--- src/rtl/sram_bus_fabric.sv ---
// Address-decoded SRAM bus fabric: channel chip-select/read-mux, phase counter, IRQ sync.
// Optional wait-state watchdog enabled by defining SRAM_BUS_TIMEOUT_EN.
module sram_bus_fabric #(
  parameter int SEL_BITS = 2,
  parameter int SEL_LSB  = 10,
  localparam int NCH     = 2 ** SEL_BITS,
  parameter logic [NCH-1:0] GATE_MASK = 'b0011,
  parameter int TIMEOUT  = 255
) (
  input  logic                clk,
  input  logic                nrst,
  input  logic [15:0]         sram_a,
  input  logic                sram_cs,
  input  logic                sram_oe,
  input  logic                sram_we,
  output logic [7:0]          sram_d_out,
  output logic                sram_wait,
  output logic [NCH-1:0]      ch_cs,
  input  logic [NCH*8-1:0]    ch_d,
  input  logic [NCH-1:0]      ch_wait,
  input  logic [NCH-1:0]      ch_irq,
  output logic [1:0]          phase,
  output logic                cpu_clk_en,
  output logic                irq_out,
  output logic [SEL_BITS-1:0] irq_src,
  output logic                timeout_err,
  output logic [SEL_BITS-1:0] err_ch,
  input  logic                timeout_clr
);

  logic [SEL_BITS-1:0] sel;
  logic                hit;

  assign sel        = sram_a[SEL_LSB +: SEL_BITS];
  assign hit        = sram_cs & ch_wait[sel];
  assign sram_d_out = ch_d[{sel, 3'b000} +: 8];
  assign cpu_clk_en = (phase == 2'd0);

  // Strobes are decoded by the channel devices themselves, not here.
  logic unused_strobes;
  assign unused_strobes = sram_oe ^ sram_we;

  // NOTE: every output written in always_comb gets a default first so no latch is inferred.
  always_comb begin
    ch_cs = '0;
    for (int i = 0; i < NCH; i++)
      ch_cs[i] = sram_cs && (sel == SEL_BITS'(i)) && (!GATE_MASK[i] || phase == 2'd0);
  end

  function automatic logic [SEL_BITS-1:0] lowest_set(input logic [NCH-1:0] v);
    lowest_set = '0;
    for (int i = NCH - 1; i >= 0; i--)
      if (v[i]) lowest_set = SEL_BITS'(i);
  endfunction

  // Second sync stage loads only in phase-0 cycles; irq_out/irq_src follow its next value.
  logic [NCH-1:0] irq_sync1, irq_sync2, irq_sync2_next;
  assign irq_sync2_next = (phase == 2'd0) ? irq_sync1 : irq_sync2;

  // NOTE: sequential state uses non-blocking assignments so all flops sample pre-edge values.
  always_ff @(posedge clk or negedge nrst) begin
    if (!nrst) begin
      phase     <= 2'd0;
      irq_sync1 <= '0;
      irq_sync2 <= '0;
      irq_out   <= 1'b0;
      irq_src   <= '0;
    end else begin
      phase <= phase + 2'd1;
      if (phase == 2'd0) irq_sync1 <= ch_irq;
      irq_sync2 <= irq_sync2_next;
      irq_out   <= |irq_sync2_next;
      if (|irq_sync2_next) irq_src <= lowest_set(irq_sync2_next);
    end
  end

`ifdef SRAM_BUS_TIMEOUT_EN
  localparam logic [15:0] TIMEOUT_LAST = 16'(TIMEOUT - 1);

  logic [15:0] wait_cnt;
  logic        force_low;
  logic        expire;

  // Expiry fires on the TIMEOUT-th consecutive waited cycle of one access.
  assign expire    = hit && !force_low && (wait_cnt == TIMEOUT_LAST);
  assign sram_wait = hit & ~force_low;

  always_ff @(posedge clk or negedge nrst) begin
    if (!nrst) begin
      wait_cnt    <= '0;
      force_low   <= 1'b0;
      timeout_err <= 1'b0;
      err_ch      <= '0;
    end else begin
      if (!hit)            wait_cnt <= '0;
      else if (!force_low) wait_cnt <= wait_cnt + 16'd1;

      if (expire)       force_low <= 1'b1;
      else if (!sram_cs) force_low <= 1'b0;

      if (expire) begin
        timeout_err <= 1'b1;
        err_ch      <= sel;
      end else if (timeout_clr) begin
        timeout_err <= 1'b0;
      end
    end
  end
`else
  assign sram_wait   = hit;
  assign timeout_err = 1'b0;
  assign err_ch      = '0;

  logic unused_timeout_clr;
  assign unused_timeout_clr = timeout_clr;
`endif

endmodule
--- config.mk ---
export PLATFORM = asap7
export DESIGN_NAME = sram_bus_fabric
export DESIGN_NICKNAME = d
export VERILOG_FILES = /design/src/rtl/sram_bus_fabric.sv
export SDC_FILE = /design/constraint.sdc
export NUM_CORES = 1
export LEC_CHECK = 0
export ABC_AREA = 1
export ABC_CLOCK_PERIOD_IN_PS = 255
export BUFFER_PORTS_ARGS = -buffer_cell BUFx2_ASAP7_75t_R
export CORE_MARGIN = 1
export CORE_UTILIZATION = 45
export CORNER = BC
export DETAILED_ROUTE_END_ITERATION = 6
export PLACE_DENSITY = 0.86
export SLEW_MARGIN = 20
export SYNTH_ARGS = -nofsm -noshare
export SYNTH_HDL_FRONTEND = slang
export SYNTH_SLANG_ARGS = --single-unit
--- constraint.sdc ---
# times in ps, capacitances in fF
create_clock -name clk -period 255 [get_ports clk]
set_input_delay 51 -clock clk [delete_from_list [all_inputs] [get_ports clk]]
set_output_delay 51 -clock clk [all_outputs]
set_load 2 [all_outputs]
-- Word-level counts from Yosys, hierarchy flattened
Cells that the tools add are included.
- input bits: 62
- word-level logic and storage cells: 28
- register bits after elaboration: 13
- reductions and logical operators: 9
- magnitude comparators: 1
- add/subtract/negate cells: 1
- shift operators: 1
- eq/ne operators: 3
- bitwise logic cells: 1
- muxes and demuxes: 7
- operators by type and width (kind ; number):
    variable part select 32 x 6 -> 8 bit ; 1
    two-way mux 2 bit ; 4
    logical AND 1 bit ; 6
    == test 2 bit, second input constant ; 2
    zero test 2 bit ; 2
    two-way mux 4 bit ; 1
    OR reduction 4 bit ; 1
    less-than comparator 2 x 3 -> 1 bit, second input constant ; 1
    adder 2 x 1 -> 2 bit, second input constant ; 1
    binary-select mux 1 bit (select 2 bit) ; 1
    == test 2 x 1 -> 1 bit, second input constant ; 1
    AND 1 bit ; 1
    two-way mux 1 bit ; 1

-- Longest topological paths before layout
Gate-level depths: netlist (run 1).
- word-level depth: 6
- mapped depth: 7
- mapped depth without buffers: 7

-- Worst setup path before layout (run 1)
No wires, ideal clock.
- kind: input-to-output
- start point: input sram_a[10]
- end point: output sram_d_out[1]
- arrival: 132.5 ps
- path slack: 71.5 ps
- stages on the path: 4
- buffers on the path: 1
- path through: BUFx2 NOR2x1 AO22x1 AO21x1
- cells in the longest elaborated chain, start to end: 1
- ends and longest elaborated chain (item ; RTL line ; text):
    start: declaration ; 12 ; input logic [15:0] sram_a,
    variable part select 32 x 6 -> 8 bit ; 36 ; assign sram_d_out = ch_d[{sel, 3'b000} +: 8];
    end: declaration ; 16 ; output logic [7:0] sram_d_out,
No other way between the ends.

-- Worst setup path after layout (run 1)
- start point: input sram_a[10]
- end point: output sram_wait
- cells in the longest elaborated chain, start to end: 3
- ends and longest elaborated chain (item ; RTL line ; text):
    binary-select mux 1 bit (select 2 bit) ; 35 ; assign hit = sram_cs & ch_wait[sel];
    two-way mux 1 bit (implied by the code) ; 35 ;
    AND 1 bit ; 35 ;
    end: declaration ; 17 ; output logic sram_wait,
No other way between the ends. The select of a mux whose other input is x is not followed.

==> reports/qor.txt, run 1 <==
WL M3 = 151 um
worst reg2reg startpoint = phase[0]
routability cong. = 0.500
Avg WL per Cell = 1.47 um
Net count, final = 249
syn avg cell area = 0.129 um^2
CTS tree = built
Die Ht = 7.62 um
commonest non-fill, non-tap cell in the layout = BUFx2
cell taking the most area after synthesis = DFFASRHQNx1
Cell Rows = 20
start point of the critical path = sram_a[10]
final hold vios = 0
most frequent cells in the layout = 67 x BUFx2, 18 x AO21x1, 13 x DFFASRHQNx1, 13 x TIEHIx1, 11 x AO22x1
Yosys top cell area share = 34.7%
share of cells above drive strength 1 = 50.5%
first-pass GRT wire length = 520 um
area grow syn2layout = 43.5%
Vias/cell = 5.50
count of input and output buffers = 63
FMAX = 4.31 GHz
Slew Viols, Final = 0
Inserted Diodes = 0
Root Buffer = BUFx2
Tightest Hold Check Type = in -> async
total setup buffers inserted after CTS = 0
synthesis warning total = 1
Worst IR Drop VDD = 3.33 mV
status = completed
Fillers = 169
core box area = 30.0 um^2
TritonCTS buffer count = 3
final std cells w/o fill = 226
Leak = 10.6 nW
Netlist cell types = 23
placed cell count = 222
1st-pass router iterations = 2
GRT overflow = 0
Rel. slew slack = 86.7%
Reg power frac = 37.8%
largest net degree at the start of global routing = 14
Mapped Area = 14.2 um^2
synth top area cells = DFFASRHQNx1 35%, AO21x1 11%, AO22x1 10%
vias in the first global route = 1291
clk sinks = 13
Max clock buf depth = 2
register bit total from synthesis = 13
critical path class = in -> out
WL final = 332 um
Synth Instances = 110
Clk Latency, worst-skew pair = 30 ps
post-DP HPWL = 295 um
power per cell area = 8460 nW/um^2
routed wl M4 = 34 um
Post-CTS Resized = 0
sequential cell area fraction in the yosys report = 34.7%
CP endpoint kind = primary output
Pint = 0.117 mW
Arr. time, crit path = 181 ps
crit path time final = 232 ps
# setup viols final = 0
Final period util = 91.1%
Starting Density = 47.3%
multi-input logic area = 7.90 um^2
clock share of power = 26.1%
Gate power share = 36.0%
clk_skew = 1.81 ps
via count = 1242
NetSw = 0.0553 mW
Detail Route Antenna Nets = 0
initial drt markers = 28
critical path fanouts, max = 11
Total GRT Usage = 6.96%
CTS Hold Buffers Added = 0
max cap viols = 0
Die W = 7.62 um
Ports = 84
Residual DRC = 0
sw frac = 32.0%
Setup TNS = 0 ps
Die ar. = 58.0 um^2
Worst-Margin Slew = 42.5 ps
Routed M2 length = 93 um
Worst-path clk slew = 17 ps
WP data required = 204 ps
H-tree levels = 1
FF/Latch Area = 4.93 um^2
startpoint type of the worst setup path = primary input
RSZ-0062 raised after global routing = false
[power groups by stage]
stage	Sequential [mW]	Clock, mW	Combinational, mW
floorplan	0.0665	0	0.0371
global placement	0.0667	0	0.0613
detailed placement	0.0667	0	0.0623
CTS	0.0652	0.0455	0.0623
global route	0.0653	0.0484	0.0649
finish	0.0652	0.0451	0.0621
[cell type report]
| cell class | instances | share of cell area (%) |
|---|---|---|
| Multi-Input combinational cell | 75 | 38.8 |
| Sequential cell | 13 | 24.2 |
| Timing Repair Buffer | 65 | 23.4 |
| Tap cell | 40 | 5.72 |
| Tie cell | 16 | 3.43 |
| Inverter | 13 | 3.08 |
| Clock buffer | 4 | 1.43 |
[cell usage after synthesis]
master and n:
AND2x2 10, AND3x1 6, AND3x2 1, AO21x1 18
AO22x1 11, AOI21x1 3, BUFx2 5, BUFx6f 2
DFFASRHQNx1 13, INVx1 10, INVx2 2, INVx3 1
NAND2x1 5, NAND2x2 3, NAND3x1 2, NOR2x1 6
NOR2x2 5, OA21x2 1, OAI21x1 2, OR2x2 1
TIEHIx1 1, TIELOx1 1, XOR2x2 1
[worst paths after layout]
check	endpoint	slack, ps	depth (start not counted)
worst max-delay path	sram_wait	23	6
worst min-delay path	irq_src[0]	21	1
worst max register to register	irq_src[1]	89	7
worst min register to register	irq_src[0]	38	1
max in group asynchronous	irq_sync1[3]	223	1
min in group clk	irq_sync1[1]	32	2
[through the flow]
stage	area, um^2	util, %	hold WS (ps)	worst slack (ps)	power (mW)
CTS	20.4	67.9	21.3	25.3	0.173
floorplan	14.8	-	34.1	71.5	0.104
global route	20.4	67.9	20.9	18.9	0.179
finish	20.4	67.9	21.1	22.8	0.172
detailed placement	20.1	66.9	38.3	25.4	0.129
global placement	20.1	66.9	37.7	26.8	0.128
[state kept, by name, indices dropped and copies added, names as in the netlist]
| name | cells |
|---|---|
| irq_out | 1 |
| irq_sync1 | 4 |
| phase | 2 |
| irq_sync2 | 4 |
| irq_src | 2 |
[routing by layer]
layer / share of wire, % / vias to the layer above / global-route usage (%)
M5: 16 / 0 / 5.92
M3: 45 / 94 / 13.3
M1: - / 498 / -
M7: 0 / - / 0
M4: 10 / 55 / 3.25
M6: 0 / 0 / 0
M2: 28 / 595 / 12.2
[cell families (layout without fill, tap and decap cells)]
kind of cell,after synthesis,after routing,share of synthesized area [%]
AOI/OAI and AO/OA,35,35,26.1
other,2,16,0.616
DFF,13,13,34.7
and+or+nand+nor,39,39,28.4
xor gates and xnor gates,1,1,1.13
buffers and inverters,20,82,9.03
[critical path: stages]
cell and delay [ps]:
BUFx2 21, INVx2 21, NOR2x1 26, AO22x1 27
OA21x2 17, BUFx2 15
No activity file was read; power rests on OpenSTA's default activity.
==> run 2: changes to the inputs <==
--- a/config.mk
+++ b/config.mk
@@ -5,14 +5,13 @@
 export SDC_FILE = /design/constraint.sdc
 export NUM_CORES = 1
 export LEC_CHECK = 0
-export ABC_AREA = 1
 export ABC_CLOCK_PERIOD_IN_PS = 255
 export BUFFER_PORTS_ARGS = -buffer_cell BUFx2_ASAP7_75t_R
 export CORE_MARGIN = 1
-export CORE_UTILIZATION = 45
+export CORE_UTILIZATION = 46
 export CORNER = BC
 export DETAILED_ROUTE_END_ITERATION = 6
-export PLACE_DENSITY = 0.86
+export PLACE_DENSITY = 0.87
 export SLEW_MARGIN = 20
 export SYNTH_ARGS = -nofsm -noshare
 export SYNTH_HDL_FRONTEND = slang
==> run 2 against run 1 <==
Power is 4.9% higher. Clock-buffer cell count stayed put. Register-to-register slack worse by 14 ps. Routed wire length is 7.2% higher. Worst setup slack worse by 4.4 ps. Synthesized area is 4.3% higher.
==> reports/qor.txt, run 2 <==
TritonCTS buffer count = 3 (unchanged)
count leader, synth = AO21x1
Slew Viols, Final = 0 (unchanged)
Cell Rows = 20 (unchanged)
critical path fanouts, max = 15 (+4)
Gate power share = 38.3% (+2.3 points)
Routed M2 length = 101 um (+8.6%)
RSZ-0062 raised after global routing = false
largest net degree at the start of global routing = 20 (+6)
commonest non-fill, non-tap cell in the layout = BUFx2
routability cong. = 0.482 (-3.6%)
via count = 1344 (+8.2%)
# setup viols final = 0 (unchanged)
register bit total from synthesis = 13 (unchanged)
count of input and output buffers = 63 (unchanged)
first-pass GRT wire length = 563 um (+8.3%)
NetSw = 0.0560 mW (+1.3%)
Mapped Area = 14.8 um^2 (+4.3%)
area grow syn2layout = 40.2%
Setup TNS = 0 ps (unchanged)
max cap viols = 0 (unchanged)
Root Buffer = BUFx2
top flop regs = irq_sync1 (4), irq_sync2 (4)
WL final = 356 um (+7.2%)
FMAX = 4.23 GHz (-1.9%)
Yosys top cell area share = 33.3% (-1.4 points)
M3 GRT Util = 15.8% (+2.5 points)
clock share of power = 25.3% (-0.8 points)
M2 Use GR = 12.5% (+0.32 points)
WL M3 = 172 um (+14%)
Tightest Hold Check Type = in -> async
synth top area cells = DFFASRHQNx1 33%, AO21x1 12%, AND2x2 12%
Net count, final = 263 (+5.6%)
share of cells above drive strength 1 = 58.5% (+8.0 points)
Final period util = 92.8% (+1.7 points)
Vias/cell = 5.60 (+1.9%)
sw frac = 31.0% (-1.1 points)
clk sinks = 13 (unchanged)
most frequent cells in the layout = 67 x BUFx2, 21 x AO21x1, 20 x AND2x2
CTS Hold Buffers Added = 0 (unchanged)
crit path time final = 237 ps (+4.43 ps)
final std cells w/o fill = 240 (+6.2%)
top cells by count, synth = 21 x AO21x1, 20 x AND2x2, 14 x OA21x2
power per cell area = 8710 nW/um^2 (+2.9%)
Residual DRC = 0 (unchanged)
fin area = 20.8 um^2 (+1.9%)
syn avg cell area = 0.117 um^2 (-9.7%)
WP data required = 204 ps (about the same)
status = completed
Die ar. = 58.9 um^2 (+1.5%)
Inserted Diodes = 0 (unchanged)
Post-CTS Resized = 0 (unchanged)
GRT overflow = 0 (unchanged)
Synth Instances = 127 (+15%)
core box area = 30.3 um^2 (+0.97%)
synthesis warning total = 1 (unchanged)
Async SR Flop Fraction = 100% (unchanged)
CTS tree = built
final hold vios = 0 (unchanged)
sequential cell area fraction in the yosys report = 33.3% (-1.4 points)
global route hottest layer = M3
Worst IR Drop VDD = 3.80 mV (+14%)
startpoint type of the worst setup path = register
Max clock buf depth = 2 (unchanged)
Reg power frac = 36.3% (-1.5 points)
H-tree levels = 1 (unchanged)
Netlist cell types = 23 (unchanged)
Design Power = 0.181 mW (+4.9%)
post-DP HPWL = 306 um (+3.5%)
Pint = 0.125 mW (+6.5%)
routed wl M4 = 40 um (+18%)
placed cell area = 20.5 um^2 (+1.9%)
Starting Density = 48.8% (+1.6 points)
critical path class = reg -> out
Primary FF master, synth = DFFASRHQNx1
total setup buffers inserted after CTS = 0 (unchanged)
Avg WL per Cell = 1.48 um (+0.97%)
Total GRT Usage = 7.47% (+0.51 points)
vias in the first global route = 1375 (+6.5%)
clk_skew = 2.20 ps (+0.389 ps)
Clk Latency, worst-skew pair = 31 ps (about the same)
Leak = 11.8 nW (+12%)
initial drt markers = 35 (+25%)
placed cell count = 236 (+6.3%)
Worst-Margin Slew = 60.3 ps (+17.8 ps)
Die Ht = 7.67 um (+0.75%)
CP endpoint kind = primary output
cell taking the most area after synthesis = DFFASRHQNx1
Worst-path clk slew = 17 ps (about the same)
1st-pass router iterations = 2 (unchanged)
Detail Route Antenna Nets = 0 (unchanged)
M4 usage = 3.89% (+0.64 points)
Arr. time, crit path = 186 ps (+4 ps)
Rel. slew slack = 81.2% (-5.6 points)
final core occ = 68.5% (+0.60 points)
Die W = 7.67 um (+0.75%)
Ports = 84 (unchanged)
## run 2: critical path, cell delays in order, from the launching register on
cell and delay, ps:
DFFASRHQNx1 65, NAND2x2 42, INVx4 13, AND4x1 16, BUFx2 15
## run 2: final timing paths
path                         startpoint  cells past startpoint            to  slack [ps]
hold / removal                     nrst                      1  irq_sync1[1]          20
setup reg to reg               phase[1]                      4    irq_src[0]          75
setup / recovery               phase[1]                      4      ch_cs[1]          18
min in group clk              ch_irq[1]                      2  irq_sync1[1]          32
max in group asynchronous          nrst                      1    irq_src[0]         224
hold reg to reg            irq_sync2[2]                      1  irq_sync2[2]          41
## run 2: metal layers
layer  up-vias  part of all wire (%)
M4          48                    11
M6           0                     0
M5           0                    12
M1         542                     -
M3         107                    48
M7           -                     0
M2         647                    28
## run 2: area by class of cell
cell class	instances	area, um^2
multi-input cells	89	8.28
fillers	172	9.56
inverters	13	0.627
clock buffers	4	0.292
well taps	40	1.17
repair buffers	65	4.77
flip-flops and latches	13	4.93
tie cells	16	0.700
## run 2: cell families after synthesis
kind of cell	count (synthesis)	share of synthesized area, %
and+or+nand+nor	49	29.6
AOI/OAI and AO/OA	39	25.2
buffers and inverters	23	10.2
DFF	13	33.3
other	2	0.591
xor gates and xnor gates	1	1.08
## run 2: power groups by stage
stage / Combinational, mW / Sequential, mW / Clock [mW]
floorplan: 0.0442 / 0.0669 / 0
global placement: 0.0683 / 0.0671 / 0
detailed placement: 0.0693 / 0.0672 / 0
CTS: 0.0694 / 0.0657 / 0.0456
global route: 0.0723 / 0.0658 / 0.0488
finish: 0.0693 / 0.0657 / 0.0458
## run 2: stage by stage
stage	hold slack, ps	setup slack, ps
floorplan	31.8	73.2
global placement	40.0	33.2
detailed placement	41.4	30.0
CTS	21.4	20.1
global route	20.6	12.2
finish	19.7	18.4
==> run 3: changes to the inputs <==
==> config.mk (replaced) <==
export PLATFORM = asap7
export DESIGN_NAME = sram_bus_fabric
export DESIGN_NICKNAME = d
export VERILOG_FILES = /design/src/rtl/sram_bus_fabric.sv
export SDC_FILE = /design/constraint.sdc
export NUM_CORES = 1
export LEC_CHECK = 0
export ABC_AREA = 1
export ABC_CLOCK_PERIOD_IN_PS = 246
export CORE_MARGIN = 1
export CORE_UTILIZATION = 50
export CORNER = BC
export DETAILED_ROUTE_END_ITERATION = 6
export DONT_BUFFER_PORTS = 1
export PLACE_DENSITY = 0.68
export SLEW_MARGIN = 20
export SYNTH_ARGS = -nofsm -noshare
export SYNTH_HDL_FRONTEND = slang
export SYNTH_SLANG_ARGS = --single-unit
==> constraint.sdc (replaced) <==
# times in ps, capacitances in fF
create_clock -name clk -period 246 [get_ports clk]
set_input_delay 49.2 -clock clk [delete_from_list [all_inputs] [get_ports clk]]
set_output_delay 49.2 -clock clk [all_outputs]
set_load 2 [all_outputs]
==> run 3 against run 2 <==
Non-clock buffer count is 62 lower. First-iteration DRC count shrank 49%. Power shrank 1.7%. Global-route usage shrank 1.2 points. Flip-flop and latch count is the same. Die area is 8.8% lower. Sequential share of layout area is 7.1 points higher. Clock-buffer cell count unchanged. Worst hold slack got worse by 2.5 ps. Register-to-register slack improved by 4 ps.
==> reports/qor.txt, run 3 (synthesized netlist as in run 1, its figures left out) <==
status = completed
Min-Delay Path Depth = 1
clk sinks = 13 (unchanged)
Avg WL per Cell = 1.75 um (+18%)
sw frac = 28.9% (-2.1 points)
RSZ-0062 raised after global routing = false
critical path fanouts, max = 9 (-6)
startpoint type of the worst setup path = register
1st-pass router iterations = 2 (unchanged)
Rel. slew slack = 87.1% (+5.9 points)
CTS tree = built
NetSw = 0.0513 mW (-8.4%)
initial drt markers = 18 (-49%)
clock share of power = 39.8% (+14 points)
Starting Density = 52.3% (+3.5 points)
reg2reg end = irq_src[1]
fin area = 16.0 um^2 (-23%)
Hold Path End = irq_sync1[0]
placed cell area = 15.4 um^2 (-25%)
Total GRT Usage = 6.23% (-1.2 points)
most frequent cells in the layout = 18 x AO21x1, 13 x DFFASRHQNx1, 13 x TIEHIx1
WL final = 283 um (-21%)
largest net degree at the start of global routing = 14 (-30%)
Worst-Margin Slew = 41.4 ps (-18.9 ps)
Reg power frac = 38.0% (+1.7 points)
routability cong. = 0.522 (+8.2%)
post-place setup slack = 62.5 ps (+32.5 ps)
# setup viols final = 0 (unchanged)
Routed M2 length = 85 um (-16%)
CP endpoint kind = primary output
Pint = 0.126 mW (+1.3%)
Max clock buf depth = 2 (unchanged)
crit path time final = 195 ps
Die ar. = 53.7 um^2 (-8.8%)
Setup TNS = 0 ps (unchanged)
cell depth of the worst flop-to-flop path = 7 (+3)
Detail Route Antenna Nets = 0 (unchanged)
Hold Path Origin = ch_irq[0]
Vias/cell = 6.18 (+10%)
Die W = 7.33 um (-4.5%)
Root Buffer = BUFx2
H-tree levels = 1 (unchanged)
Tightest Hold Check Type = in -> reg
post-DP HPWL = 239 um (-22%)
final std cells w/o fill = 162 (-33%)
Slew Viols, Final = 0 (unchanged)
Inserted Diodes = 0 (unchanged)
Clk Latency, worst-skew pair = 30 ps (about the same)
final setup margin = 51.2 ps (+32.9 ps)
top flop regs = irq_sync1 (4), irq_sync2 (4)
Worst-path clk slew = 19 ps (about the same)
WL M3 = 116 um (-33%)
max cap viols = 0 (unchanged)
Cell Rows = 19 (-5.0%)
Arr. time, crit path = 146 ps (-40 ps)
Residual DRC = 0 (unchanged)
final hold vios = 0 (unchanged)
first-pass GRT wire length = 422 um (-25%)
power per cell area = 11100 nW/um^2 (+28%)
Fillers = 168 (-2.3%)
Die Ht = 7.33 um (-4.5%)
Leak = 7.82 nW (-34%)
count of input and output buffers = 0 (-100%)
Net count, final = 187 (-29%)
critical path class = reg -> out
TritonCTS buffer count = 3 (unchanged)
vias in the first global route = 1059 (-23%)
Worst IR Drop VDD = 7.34 mV (+93%)
via count = 1001 (-26%)
share of cells above drive strength 1 = 25.8% (-33 points)
Gate power share = 22.2% (-16 points)
worst reg2reg startpoint = phase[0]
final core occ = 58.8% (-9.7 points)
Final period util = 79.2%
area grow syn2layout = 12.4%
commonest non-fill, non-tap cell in the layout = AO21x1
routed wl M4 = 37 um (-7.5%)
R2R Setup Slk = 79 ps (+4 ps)
clk_skew = 1.12 ps (-1.08 ps)
FMAX = 5.13 GHz
placed cell count = 157 (-33%)
Ports = 84 (unchanged)
GRT overflow = 0 (unchanged)
WP data required = 197 ps (-7 ps)
core box area = 27.1 um^2 (-10%)
==> run 3: changes by cell type in the layout (fill, tap and decap cells not counted), sizes merged, moves of 8 or more <==
cell | previous run | this run
AND2 | 20 | 10
AO22 | 0 | 11
BUF | 69 | 7
NOR2 | 0 | 11
OA21 | 14 | 1
OR2 | 9 | 1
==> run 3: cell type report <==
cell class	instances	area, um^2	share of cell area [%]
multi-input cells	75	7.90	49.5
flip-flops and latches	13	4.93	30.9
well taps	38	1.11	6.94
tie cells	16	0.700	4.38
inverters	13	0.627	3.93
clock buffers	4	0.452	2.83
repair buffers	3	0.248	1.55
==> run 3: layer usage <==
metal	share of wire, %	GRT usage, %	up-vias
M5	16	3.95	0
M3	41	10.8	91
M2	30	12.1	490
M4	13	4.35	46
M7	0	0	-
M1	-	-	374
M6	0	0	0
==> run 3: worst max-delay path: stages, from the launching register on <==
cell and delay [ps]:
DFFASRHQNx1 51, NAND2x2 15, INVx2 21, AND3x1 28
==> run 3: timing repair <==
action | in CTS | in global routing
hold buffers | 1 | 0
setup buffers | 0 | 0
hold endpoints to repair | 13 | 0
gates resized for setup | 0 | 0
==> run 3: how the worst max path moves through the flow <==
stage          startpoint            end  depth (start not counted)
2_1_floorplan  sram_a[10]  sram_d_out[1]                          4
3_3_place_gp   sram_a[10]  sram_d_out[2]                          4
3_5_place_dp   sram_a[10]  sram_d_out[3]                          4
4_1_cts          phase[0]       ch_cs[0]                          3
5_1_grt          phase[0]       ch_cs[1]                          3
6_report         phase[0]       ch_cs[0]                          3
==> run 3: power groups by stage <==
stage / Clock (mW) / Combinational, mW / Sequential (mW)
finish: 0.0707 / 0.0394 / 0.0675
global route: 0.0725 / 0.0414 / 0.0677
CTS: 0.0708 / 0.0396 / 0.0676
detailed placement: 0 / 0.0377 / 0.0692
global placement: 0 / 0.0372 / 0.0691
floorplan: 0 / 0.0384 / 0.0690
==> run 3: stage by stage <==
stage | hold slack, ps | power (mW)
after floorplan | 32.3 | 0.107
after global placement | 32.6 | 0.106
after detailed placement | 32.5 | 0.107
after CTS | 17.2 | 0.178
after global routing | 16.5 | 0.182
final | 17.2 | 0.178
